[config.mk]
export PLATFORM = ihp-sg13g2
export DESIGN_NAME = cu_microsequencer
export DESIGN_NICKNAME = d
export VERILOG_FILES = /design/src/rtl/cu_microsequencer.sv
export SDC_FILE = /design/constraint.sdc
export NUM_CORES = 1
export LEC_CHECK = 0
export ABC_AREA = 1
export BUFFER_PORTS_ARGS = -buffer_cell sg13g2_buf_2
export CORE_AREA = 18 18 81 84
export DETAILED_ROUTE_END_ITERATION = 12
export DIE_AREA = 0 0 99 102
export GPL_ROUTABILITY_DRIVEN = 0
export HOLD_SLACK_MARGIN = 0.03
export MAX_ROUTING_LAYER = Metal4
export PLACE_DENSITY = 0.73
export SLEW_MARGIN = 10
export SYNTH_ARGS = -nofsm -noshare
export SYNTH_HDL_FRONTEND = slang
export SYNTH_SLANG_ARGS = --single-unit
export TNS_END_PERCENT = 50
[constraint.sdc]
create_clock -name CLK -period 2.4 [get_ports CLK]
set_input_delay 0.36 -clock CLK [delete_from_list [all_inputs] [get_ports CLK]]
set_output_delay 0.36 -clock CLK [all_outputs]
set_load 0.05 [all_outputs]
[src/rtl/cu_microsequencer.sv]
// cu_microsequencer: registered next-state address sequencer for the microprogrammed control unit.
// Define MICRO_STACK_EN to build the call/return micro-stack; otherwise call acts as jump and return as fetch.
module cu_microsequencer #(
  parameter int            AW          = 8,
  parameter logic [AW-1:0] FETCH_ADDR  = AW'(1),
  parameter logic [AW-1:0] TRAP_ADDR   = AW'(8'hFF),
  parameter int            MOC_TIMEOUT = 16,
  parameter int            STACK_DEPTH = 4
) (
  input  logic          CLK,
  input  logic          RESET,
  input  logic [AW-1:0] IR_Addr,
  input  logic [AW-1:0] CR_Addr,
  input  logic [2:0]    N,
  input  logic          Inv,
  input  logic          Cond,
  input  logic          MOC,
  output logic [AW-1:0] State,
  output logic          Mem_Fault,
  output logic          Waiting,
  output logic          Stack_Err
);

  typedef enum logic [2:0] {
    OP_DISPATCH = 3'b000,
    OP_FETCH    = 3'b001,
    OP_JUMP     = 3'b010,
    OP_INCR     = 3'b011,
    OP_BRANCH   = 3'b100,
    OP_WAIT     = 3'b101,
    OP_CALL     = 3'b110,
    OP_RETURN   = 3'b111
  } op_e;

  // Wait counter is sized for the full 1..255 timeout range.
  localparam int             WCW     = 8;
  localparam logic [WCW-1:0] WC_LAST = WCW'(MOC_TIMEOUT - 1);

  op_e            op;
  logic [AW-1:0]  incr;
  logic           status;
  logic           moc_eff;
  logic [WCW-1:0] wc;
  logic [WCW-1:0] wc_next;
  logic [AW-1:0]  state_next;
  logic           fault_next;

  assign op      = op_e'(N);
  assign incr    = State + AW'(1);
  assign status  = Cond ^ Inv;
  assign moc_eff = MOC ^ Inv;
  assign Waiting = (op == OP_WAIT) && !moc_eff;

`ifdef MICRO_STACK_EN
  localparam int SPW = (STACK_DEPTH > 1) ? $clog2(STACK_DEPTH) : 1;

  logic [AW-1:0]  stack_mem [STACK_DEPTH];
  logic [SPW:0]   sp;
  logic [SPW:0]   sp_next;
  logic           err_next;
  logic           push_en;
  logic [SPW-1:0] push_idx;
  logic [SPW-1:0] top_idx;
  logic           stack_full;
  logic           stack_empty;

  assign stack_full  = (sp == (SPW+1)'(STACK_DEPTH));
  assign stack_empty = (sp == '0);
  assign top_idx     = SPW'(sp - (SPW+1)'(1));
`endif

  always_comb begin
    state_next = State;
    wc_next    = '0;
    fault_next = 1'b0;
`ifdef MICRO_STACK_EN
    sp_next    = sp;
    err_next   = Stack_Err;
    push_en    = 1'b0;
    push_idx   = stack_full ? SPW'(STACK_DEPTH - 1) : sp[SPW-1:0];
`endif
    unique case (op)
      OP_DISPATCH: state_next = IR_Addr;
      OP_FETCH:    state_next = FETCH_ADDR;
      OP_JUMP:     state_next = CR_Addr;
      OP_INCR:     state_next = incr;
      OP_BRANCH:   state_next = status ? CR_Addr : incr;
      OP_WAIT: begin
        // A MOC arriving on the timeout cycle still completes the access.
        if (moc_eff) begin
          state_next = incr;
        end else if (wc == WC_LAST) begin
          state_next = TRAP_ADDR;
          fault_next = 1'b1;
        end else begin
          wc_next = wc + WCW'(1);
        end
      end
      OP_CALL: begin
        state_next = CR_Addr;
`ifdef MICRO_STACK_EN
        push_en = 1'b1;
        if (stack_full) begin
          err_next = 1'b1;
        end else begin
          sp_next = sp + (SPW+1)'(1);
        end
`endif
      end
      OP_RETURN: begin
`ifdef MICRO_STACK_EN
        if (stack_empty) begin
          state_next = FETCH_ADDR;
          err_next   = 1'b1;
        end else begin
          state_next = stack_mem[top_idx];
          sp_next    = sp - (SPW+1)'(1);
        end
`else
        state_next = FETCH_ADDR;
`endif
      end
    endcase
  end

  always_ff @(posedge CLK) begin
    if (RESET) begin
      State     <= '0;
      wc        <= '0;
      Mem_Fault <= 1'b0;
    end else begin
      State     <= state_next;
      wc        <= wc_next;
      Mem_Fault <= fault_next;
    end
  end

`ifdef MICRO_STACK_EN
  always_ff @(posedge CLK) begin
    if (RESET) begin
      sp        <= '0;
      Stack_Err <= 1'b0;
    end else begin
      sp        <= sp_next;
      Stack_Err <= err_next;
    end
  end

  // Entries need no reset: the pointer alone decides what is valid.
  always_ff @(posedge CLK) begin
    if (push_en && !RESET) begin
      stack_mem[push_idx] <= incr;
    end
  end
`else
  logic stack_cfg_unused;

  assign Stack_Err        = 1'b0;
  assign stack_cfg_unused = (STACK_DEPTH > 0);
`endif

endmodule

==> impl_metrics.env, run 1 <==
export IMPL_ioPinCount=35
export IMPL_cp_end_kind="register"
export IMPL_cts_root_buffer="buf_2"
export IMPL_path_depth=8
export IMPL_ys_flop_type="dfrbpq_1"
export IMPL_grtUsagemetal4_pct=0.329
export IMPL_synth_xor_area_share_pct=3.09
export IMPL_placed_cell_area_mm2=0.00229
export IMPL_portBuffers=33
export IMPL_metal2_usage_pct=16.9
export IMPL_final_common_cell="buf_2"
export IMPL_grt_setup_unrepaired="no"
export IMPL_path_cells="buf_2, inv_1, nand3_1, nor2_1, buf_1, nand2_1, nand2b_1, nor3_1"
export IMPL_antenna_found_initial=0
export IMPL_start_util_pct=46.8
export IMPL_yosys_warnings=1
export IMPL_syn_avg_cell_area_um2=13.5
export IMPL_vias=1024
export IMPL_hold_viol_final=0
export IMPL_yosys_area_top_type_share_pct=44.4
export IMPL_power_density_mw_per_mm2=255
export IMPL_core_area_mm2=0.00401
export IMPL_drv_slew=0
export IMPL_cp_num_buf_inv=3
export IMPL_hold_path_class="register to register"
export IMPL_p_total_mw=0.600
export IMPL_wire_per_inst_um=20.3
export IMPL_cts_sinks=17
export IMPL_die_area_mm2=0.0101
export IMPL_fin_crit_ns=1.38
export IMPL_crit_family="simple AND/OR/NAND/NOR gates"
export IMPL_skew_ns=0.0130
export IMPL_h_tree_depth=2
export IMPL_ys_seq_elements=17
export IMPL_cpMaxStageDelayCell="nand2b_1"
export IMPL_hpwl_um=3240
export IMPL_cts_made_buffers=5
export IMPL_reg2regPathDepth=6
export IMPL_vdd_drop_max_mv=2.02
export IMPL_postCtsHoldBufs=0
export IMPL_diodes=0
export IMPL_ys_types=25
export IMPL_grt_usage_pct=8.39
export IMPL_final_antenna_net_count=0
export IMPL_cap_violations=0
export IMPL_grt_pass1_vias=1051
export IMPL_final_area_mm2=0.00235
export IMPL_gr_total_overflow=0
export IMPL_clk_path_buf_depth=2
export IMPL_clk_pin_slew_ns=0.05
export IMPL_synth_comb_area_leader="simple AND/OR/NAND/NOR gates"
export IMPL_drc=0
export IMPL_slew_headroom_pct=86.6
export IMPL_crit_reg2reg_launch="State[0]"
export IMPL_metal3_usage_pct=8.06
export IMPL_netlist_area_mm2=0.00188
export IMPL_drv_fanout=0
export IMPL_min_from="wc[0]"
export IMPL_synthToLayoutAreaGrowth_pct=25.3
export IMPL_final_util_pct=58.6
export IMPL_synth_top_cell_by_area="dfrbpq_1"
export IMPL_crit_required_ns=2.45
export IMPL_via_per_inst=5.22
export IMPL_die_x_um=99
export IMPL_grt_busiest_layer="Metal2"
export IMPL_setup_tns_ns=0
export IMPL_clk_latency_ns=0.20
export IMPL_cp_max_fo=8
export IMPL_cts_setup_buffers=0
export IMPL_die_height_um=102
export IMPL_critPathKind="primary input to register"
export IMPL_final_cell_mix="buf_2, nor2_1, inv_1"
export IMPL_worst_slew_pin_transition_ns=0.337
export IMPL_first_iter_violations=67
export IMPL_status="finished, final reports clean"
export IMPL_routed_wl_um=3980
export IMPL_ctsResizeCount=0
export IMPL_min_period_over_period_pct=57.6
export IMPL_grt_max_degree=9
export IMPL_slowest_delay_ns=0.23
export IMPL_std_cell_rows=17
export IMPL_dr_pass1_iters=4
export IMPL_synth_area_leaders="dfrbpq_1, nor2_1, a21oi_1"
export IMPL_p_leak_nw=113
export IMPL_crit_arrival_ns=1.44
export IMPL_cp_start_kind="primary input"
export IMPL_drive_above_1_share_pct=22.4
export IMPL_cts_tree="built"
export IMPL_fin_nets=219
export IMPL_yosysSeqAreaShare_pct=44.4
export IMPL_min_to="wc[0]"
export IMPL_yosys_area_share_simple_pct=30.0
export IMPL_regToRegEndpoint="State[7]"
export IMPL_muxShareOfSynthArea_pct=0
export IMPL_final_setup_viol_count=0
export IMPL_synth_compound_area_share_pct=16.5
export IMPL_rrSetupSlack_ns=1.21
export IMPL_grt_pass1_wl_um=6570
export IMPL_hold_path_depth=1
export IMPL_fmax_ghz=0.724
export IMPL_tap_cells=0
export IMPL_syn_inst=139
## cell usage after synthesis (2+ instances only)
cell / number
a21o_1: 3
a21oi_1: 15
nor3_1: 8
nand3_1: 6
nand2_1: 16
xor2_1: 2
nand2_2: 3
inv_1: 15
dfrbpq_1: 17
nor2_1: 20
xnor2_1: 2
nor2b_1: 5
o21ai_1: 15
## stage by stage
step | hold WS [ns] | std cells | setup WS [ns]
finish | 0.283 | 196 | 1.02
global route | 0.316 | 196 | 0.911
CTS | 0.282 | 196 | 1.04
detailed placement | 0.264 | 188 | 0.836
global placement | 0.256 | 188 | 0.957
floorplan | 0.246 | 155 | 1.20
## sequential cells by signal, indices dropped and copies added (netlist names)
name and cells:
State 8, Mem_Fault 1, wc 8
## logic make-up (layout without fill, tap and decap cells)
group,count (synthesis),count (layout)
other cells,2,18
flops,17,17
simple gates,66,66
compound gates,33,33
xor+xnor,4,4
buf+inv,17,58
## worst register-to-register path, delay by kind of cell, from the launching register on
family / cells / stage delay, ns
AND/OR/NAND/NOR: 5 / 0.74
flip-flops: 1 / 0.27
AO/OA/AOI/OAI: 1 / 0.08
## how the worst max path moves through the flow
stage	startpoint	to	slack [ns]
2_1_floorplan	State[0]	State[7]	1.20
3_3_place_gp	N[1]	wc[6]	0.96
3_5_place_dp	N[1]	wc[7]	0.84
4_1_cts	N[1]	wc[6]	1.04
5_1_grt	N[1]	wc[7]	0.91
6_report	N[1]	wc[6]	1.02
## routing by layer
metal | routed length (µm) | share of wire (%)
Metal5 | 0 | 0
Metal4 | 233 | 5.9
Metal3 | 1510 | 38
Metal2 | 2240 | 56
## report_power, final
part	total, mW	internal, mW	switching (mW)
combinational	0.0828	0.0298	0.0530
clock	0.116	0.0452	0.0703
sequential	0.401	0.393	0.00809
## area by class of cell
class | count | area, µm²
clock inverter | 3 | 16.3
inverter | 15 | 81.6
sequential | 17 | 833
timing repair buffer | 35 | 314
clock buffer | 5 | 45.4
fill | 235 | 1660
tie | 18 | 131
multi-input combinational | 103 | 931
Note: power is estimated with default switching activity, not from simulation.
==> run 2: changes to the inputs <==
Settings changed: CORE_AREA 18 18 81 84 to unset, CORE_MARGIN set to 18, CORE_UTILIZATION set to 47, DIE_AREA 0 0 99 102 to unset, PLACE_DENSITY 0.73 to 0.75.
Clock period 2.4 ns to 1.17 ns, I/O delays scaled along.
==> run 2 against run 1 <==
- final area rose by 2.3%
- critical endpoint is now wc[7]
- first-iteration DRC count fell by 4.5%
- routed wire length fell by 1.9%
- critical path type is now register to register
- core utilization rose by 4.6 points
- largest cell class unchanged
==> impl_metrics.env, run 2 (same netlist as run 1, synthesis figures left out) <==
export IMPL_status="finished, final reports clean"
export IMPL_die_x_um=99.2
export IMPL_p_switching_mw=0.256
export IMPL_clk_path_buf_depth=2
export IMPL_final_cell_mix="buf_2, nor2_1, inv_1"
export IMPL_cts_tree="built"
export IMPL_drc=0
export IMPL_final_area_mm2=0.00241
export IMPL_dr_pass1_iters=4
export IMPL_crit_arrival_ns=1.09
export IMPL_grt_max_degree=9
export IMPL_metal4_length_um=62
export IMPL_final_setup_viol_count=0
export IMPL_synthToLayoutAreaGrowth_pct=28.2
export IMPL_std_cell_rows=16
export IMPL_comb_power_share_pct=14.1
export IMPL_core_area_mm2=0.00380
export IMPL_drive_above_1_share_pct=23.8
export IMPL_routed_wl_metal3_um=1630
export IMPL_final_common_cell="buf_2"
export IMPL_grt_setup_unrepaired="no"
export IMPL_wl_metal2_um=2220
export IMPL_power_density_mw_per_mm2=508
export IMPL_reg2regPathDepth=10
export IMPL_die_area_mm2=0.00984
export IMPL_ioPinCount=35
export IMPL_drv_slew=0
export IMPL_via_per_inst=5.25
export IMPL_final_antenna_net_count=0
export IMPL_min_period_over_period_pct=90.0
export IMPL_skew_ns=0.00915
export IMPL_grt_pass1_wl_um=6360
export IMPL_fin_crit_ns=1.05
export IMPL_fin_nets=225
export IMPL_postCtsHoldBufs=0
export IMPL_portBuffers=33
export IMPL_seqPwrFrac_pct=67.8
export IMPL_p_leak_nw=94.2
export IMPL_routed_wl_um=3910
export IMPL_crit_required_ns=1.21
export IMPL_h_tree_depth=2
export IMPL_hpwl_um=3230
export IMPL_grt_usage_pct=8.36
export IMPL_critPathKind="register to register"
export IMPL_power_frac_clock_pct=18.1
export IMPL_final_util_pct=63.3
export IMPL_drv_fanout=0
export IMPL_placed_cell_area_mm2=0.00234
export IMPL_fmax_ghz=0.950
export IMPL_vias=1060
export IMPL_cp_start_kind="register"
export IMPL_cts_sinks=17
export IMPL_vdd_drop_max_mv=3.25
export IMPL_first_iter_violations=64
export IMPL_worst_slew_pin_transition_ns=0.201
export IMPL_switching_share_pct=21.0
export IMPL_die_height_um=99.2
export IMPL_cp_max_fo=3
export IMPL_start_util_pct=49.3
export IMPL_tap_cells=0
export IMPL_slew_headroom_pct=92.0
export IMPL_cts_root_buffer="buf_2"
export IMPL_hold_viol_final=0
export IMPL_clk_latency_ns=0.18
export IMPL_critPathCapture="wc[7]"
export IMPL_hold_path_class="primary input to register"
export IMPL_cap_violations=0
export IMPL_crit_start="wc[0]"
export IMPL_cts_made_buffers=5
export IMPL_crit_reg2reg_launch="wc[0]"
export IMPL_wire_per_inst_um=19.3
export IMPL_grt_pass1_vias=1099
export IMPL_gr_total_overflow=0
export IMPL_regToRegEndpoint="wc[7]"
export IMPL_clk_pin_slew_ns=0.06
export IMPL_diodes=0
export IMPL_intPower_mw=0.965
export IMPL_top_regs="State: 8 flops, wc: 8 flops, Mem_Fault: 1 flops"
export IMPL_p_total_mw=1.22
export IMPL_rrSetupSlack_ns=0.12
export IMPL_cts_setup_buffers=0
export IMPL_cp_end_kind="register"
export IMPL_setup_tns_ns=0
export IMPL_antenna_found_initial=0
==> run 2: cell count changes in the layout (fill, tap and decap cells not counted) <==
cell / before / now
buf_1: 2 / 8
dfrbpq_1: 17 / 15
dfrbpq_2: 0 / 2
nand2_1: 16 / 15
nand2_2: 3 / 4
nor2b_1: 5 / 4
nor2b_2: 1 / 2
==> run 2: final cells by class <==
type / count / area (µm²)
clock buffers: 5 / 45.4
clock inverters: 3 / 16.3
fillers: 227 / 1400
inverters: 15 / 81.6
multi-input cells: 103 / 938
flip-flops and latches: 17 / 836
tie cells: 18 / 131
repair buffers: 41 / 357
==> run 2: worst min-delay path by stage <==
stage / start / depth (start not counted) / endpoint
detailed placement: wc[0] / 1 / wc[0]
CTS: CR_Addr[3] / 3 / State[3]
floorplan: wc[0] / 1 / wc[0]
global route: CR_Addr[3] / 3 / State[3]
global placement: wc[0] / 1 / wc[0]
finish: CR_Addr[1] / 3 / State[1]
==> run 2: power groups by stage <==
stage	clock (mW)	combinational, mW	sequential, mW
5_1_grt	0.257	0.190	0.828
4_1_cts	0.229	0.171	0.827
2_1_floorplan	0	0.0748	0.869
3_5_place_dp	0	0.170	0.839
6_report	0.221	0.172	0.828
3_3_place_gp	0	0.167	0.839
==> run 2: critical path: stages, from the launching register on <==
cell and delay, ns:
dfrbpq_1 0.21, nand2_1 0.06, inv_1 0.06, nand2_1 0.05
inv_1 0.07, nand2_2 0.06, nor2b_2 0.07, nand2_1 0.08
nor2b_2 0.08, nor2_1 0.05, nor3_1 0.13
==> run 2: metrics by stage <==
stage                     hold slack (ns)  setup WS (ns)  cells
after floorplan                     0.246         0.0219    155
after CTS                           0.166         0.0661    202
after detailed placement            0.278        0.00525    194
after global routing                0.152        0.00425    202
after global placement              0.262          0.103    194
final                               0.173          0.117    202
==> run 2: per-layer routing <==
layer / GRT usage [%] / vias to the layer above / share of wire [%]
Metal1: - / 577 / -
Metal2: 15.8 / 466 / 57
Metal3: 9.05 / 17 / 42
Metal4: 0 / 0 / 1.6
Metal5: - / - / 0
==> run 2: repair_timing <==
action,CTS,global route
setup endpoints to repair,0,6
resized for setup,0,2
hold endpoints to repair,0,0
==> run 3: changes to the inputs <==
Settings changed: CORE_ASPECT_RATIO set to 1.5, CORE_UTILIZATION 47 to 30, PLACE_DENSITY 0.75 to 0.51.
==> run 3 against run 2 <==
- critical path depth fell by 4
- clock skew fell by 0.0066 ns
- count of clock-buffer cells in the layout did not move
- global-route usage fell by 2.2 points
- sequential share of layout area fell by 0.079 points
- first-iteration DRC count fell by 11%
- clock power rose by 37%
- sequential power barely moved
- non-clock buffer count fell by 3
- final area rose by 0.23%
- register-to-register slack got worse by 0.02 ns
- sequential cell count did not move
==> impl_metrics.env, run 3 (same netlist as run 1, synthesis figures left out) <==
export IMPL_die_height_um=133
export IMPL_slowest_delay_ns=0.23
export IMPL_crit_start="State[0]"
export IMPL_grt_pass1_wl_um=6330
export IMPL_std_cell_rows=25
export IMPL_hpwl_um=3320
export IMPL_grt_setup_unrepaired="no"
export IMPL_vdd_drop_max_mv=3.21
export IMPL_cp_max_fo=7
export IMPL_clk_path_buf_depth=2
export IMPL_timing_hold_ws_ns=0.172
export IMPL_routed_wl_um=3950
export IMPL_diodes=0
export IMPL_drc=0
export IMPL_synthToLayoutAreaGrowth_pct=28.5
export IMPL_cap_violations=0
export IMPL_path_cells="nand3_1, nor3_2, nand3_1, nand2b_2, nand3_1, a21oi_1"
export IMPL_cpMaxStageDelayCell="dfrbpq_2"
export IMPL_grtUsagemetal4_pct=0
export IMPL_regToRegEndpoint="State[7]"
export IMPL_start_util_pct=30.9
export IMPL_status="finished, final reports clean"
export IMPL_final_common_cell="buf_2"
export IMPL_fmax_ghz=0.932
export IMPL_worst_slew_pin_transition_ns=0.345
export IMPL_crit_arrival_ns=1.13
export IMPL_metal3_usage_pct=7.00
export IMPL_fin_crit_ns=1.07
export IMPL_final_cell_mix="buf_2, nor2_1, inv_1"
export IMPL_gr_total_overflow=0
export IMPL_fillCellCount=410
export IMPL_wire_per_inst_um=19.8
export IMPL_cp_common_cell="nand3_1"
export IMPL_slew_headroom_pct=86.2
export IMPL_clk_latency_ns=0.18
export IMPL_critPathKind="register to register"
export IMPL_final_area_mm2=0.00241
export IMPL_hold_path_class="primary input to register"
export IMPL_placed_cell_area_mm2=0.00232
export IMPL_via_per_inst=5.16
export IMPL_cts_setup_buffers=0
export IMPL_setup_ws_ns=0.0973
export IMPL_final_antenna_net_count=0
export IMPL_min_period_over_period_pct=91.7
export IMPL_die_x_um=101
export IMPL_cp_end_kind="register"
export IMPL_clk_pin_slew_ns=0.04
export IMPL_grt_busiest_layer="Metal2"
export IMPL_cts_made_buffers=5
export IMPL_dp_slack_ns=-0.00555
export IMPL_hold_viol_final=0
export IMPL_drive_above_1_share_pct=24.1
export IMPL_drv_fanout=0
export IMPL_ioPinCount=35
export IMPL_cts_root_buffer="buf_4"
export IMPL_cts_tree="built"
export IMPL_fin_nets=222
export IMPL_antenna_found_initial=0
export IMPL_p_total_mw=1.30
export IMPL_metal2_usage_pct=11.2
export IMPL_critPathCapture="State[7]"
export IMPL_reg2regPathDepth=6
export IMPL_skew_ns=0.00259
export IMPL_h_tree_depth=2
export IMPL_setup_tns_ns=0
export IMPL_tap_cells=0
export IMPL_first_iter_violations=57
export IMPL_portBuffers=33
export IMPL_grt_max_degree=9
export IMPL_power_density_mw_per_mm2=541
export IMPL_cts_sinks=17
export IMPL_core_area_mm2=0.00608
export IMPL_dr_pass1_iters=4
export IMPL_top_regs="State: 8 flops, wc: 8 flops, Mem_Fault: 1 flops"
export IMPL_crit_reg2reg_launch="State[0]"
export IMPL_grt_usage_pct=6.13
export IMPL_vias=1027
export IMPL_p_leak_nw=235
export IMPL_crit_required_ns=1.23
export IMPL_final_setup_viol_count=0
export IMPL_die_area_mm2=0.0134
export IMPL_drv_slew=0
export IMPL_rrSetupSlack_ns=0.1
export IMPL_grt_pass1_vias=1093
export IMPL_cp_start_kind="register"
export IMPL_min_from="CR_Addr[2]"
-- run 3: layout make-up --
class / count / area, µm² / share of cell area [%]
multi-input combinational: 103 / 938 / 38.9
sequential: 17 / 836 / 34.7
timing repair buffer: 38 / 336 / 13.9
tie: 18 / 131 / 5.42
inverter: 15 / 81.6 / 3.39
clock buffer: 5 / 72.6 / 3.01
clock inverter: 3 / 16.3 / 0.677
-- run 3: per-layer routing --
metal	routed length [µm]	part of all wire, %
Metal5	0	0
Metal3	1680	43
Metal4	47	1.2
Metal2	2220	56
-- run 3: power breakdown --
group / total, mW / switching (mW) / internal, mW
sequential: 0.831 / 0.0174 / 0.813
combinational: 0.170 / 0.108 / 0.0620
clock: 0.303 / 0.139 / 0.164
total: 1.30 / 0.264 / 1.04
-- run 3: how the worst min path moves through the flow --
stage | endpoint | slack, ns | cells past startpoint
2_1_floorplan | wc[0] | 0.25 | 1
3_3_place_gp | wc[0] | 0.26 | 1
3_5_place_dp | wc[0] | 0.27 | 1
4_1_cts | State[2] | 0.16 | 3
5_1_grt | State[1] | 0.17 | 3
6_report | State[2] | 0.17 | 3
-- run 3: stage by stage --
stage	std cells	util, %
2_1_floorplan	155	-
4_1_cts	199	39.6
6_report	199	39.7
3_5_place_dp	191	38.1
5_1_grt	199	39.7
3_3_place_gp	191	38.1
-- run 3: repair_timing --
item                       4_1_cts  5_1_grt
setup endpoints to repair        0        9
hold buffers                     0        0
gates resized for setup          0        2
-- run 3: worst max-delay path, delay by kind of cell (launching register included) --
| kind | cells | cell delay [ns] |
|---|---|---|
| AOI/OAI and AO/OA | 1 | 0.09 |
| DFF | 1 | 0.23 |
| and+or+nand+nor | 5 | 0.62 |
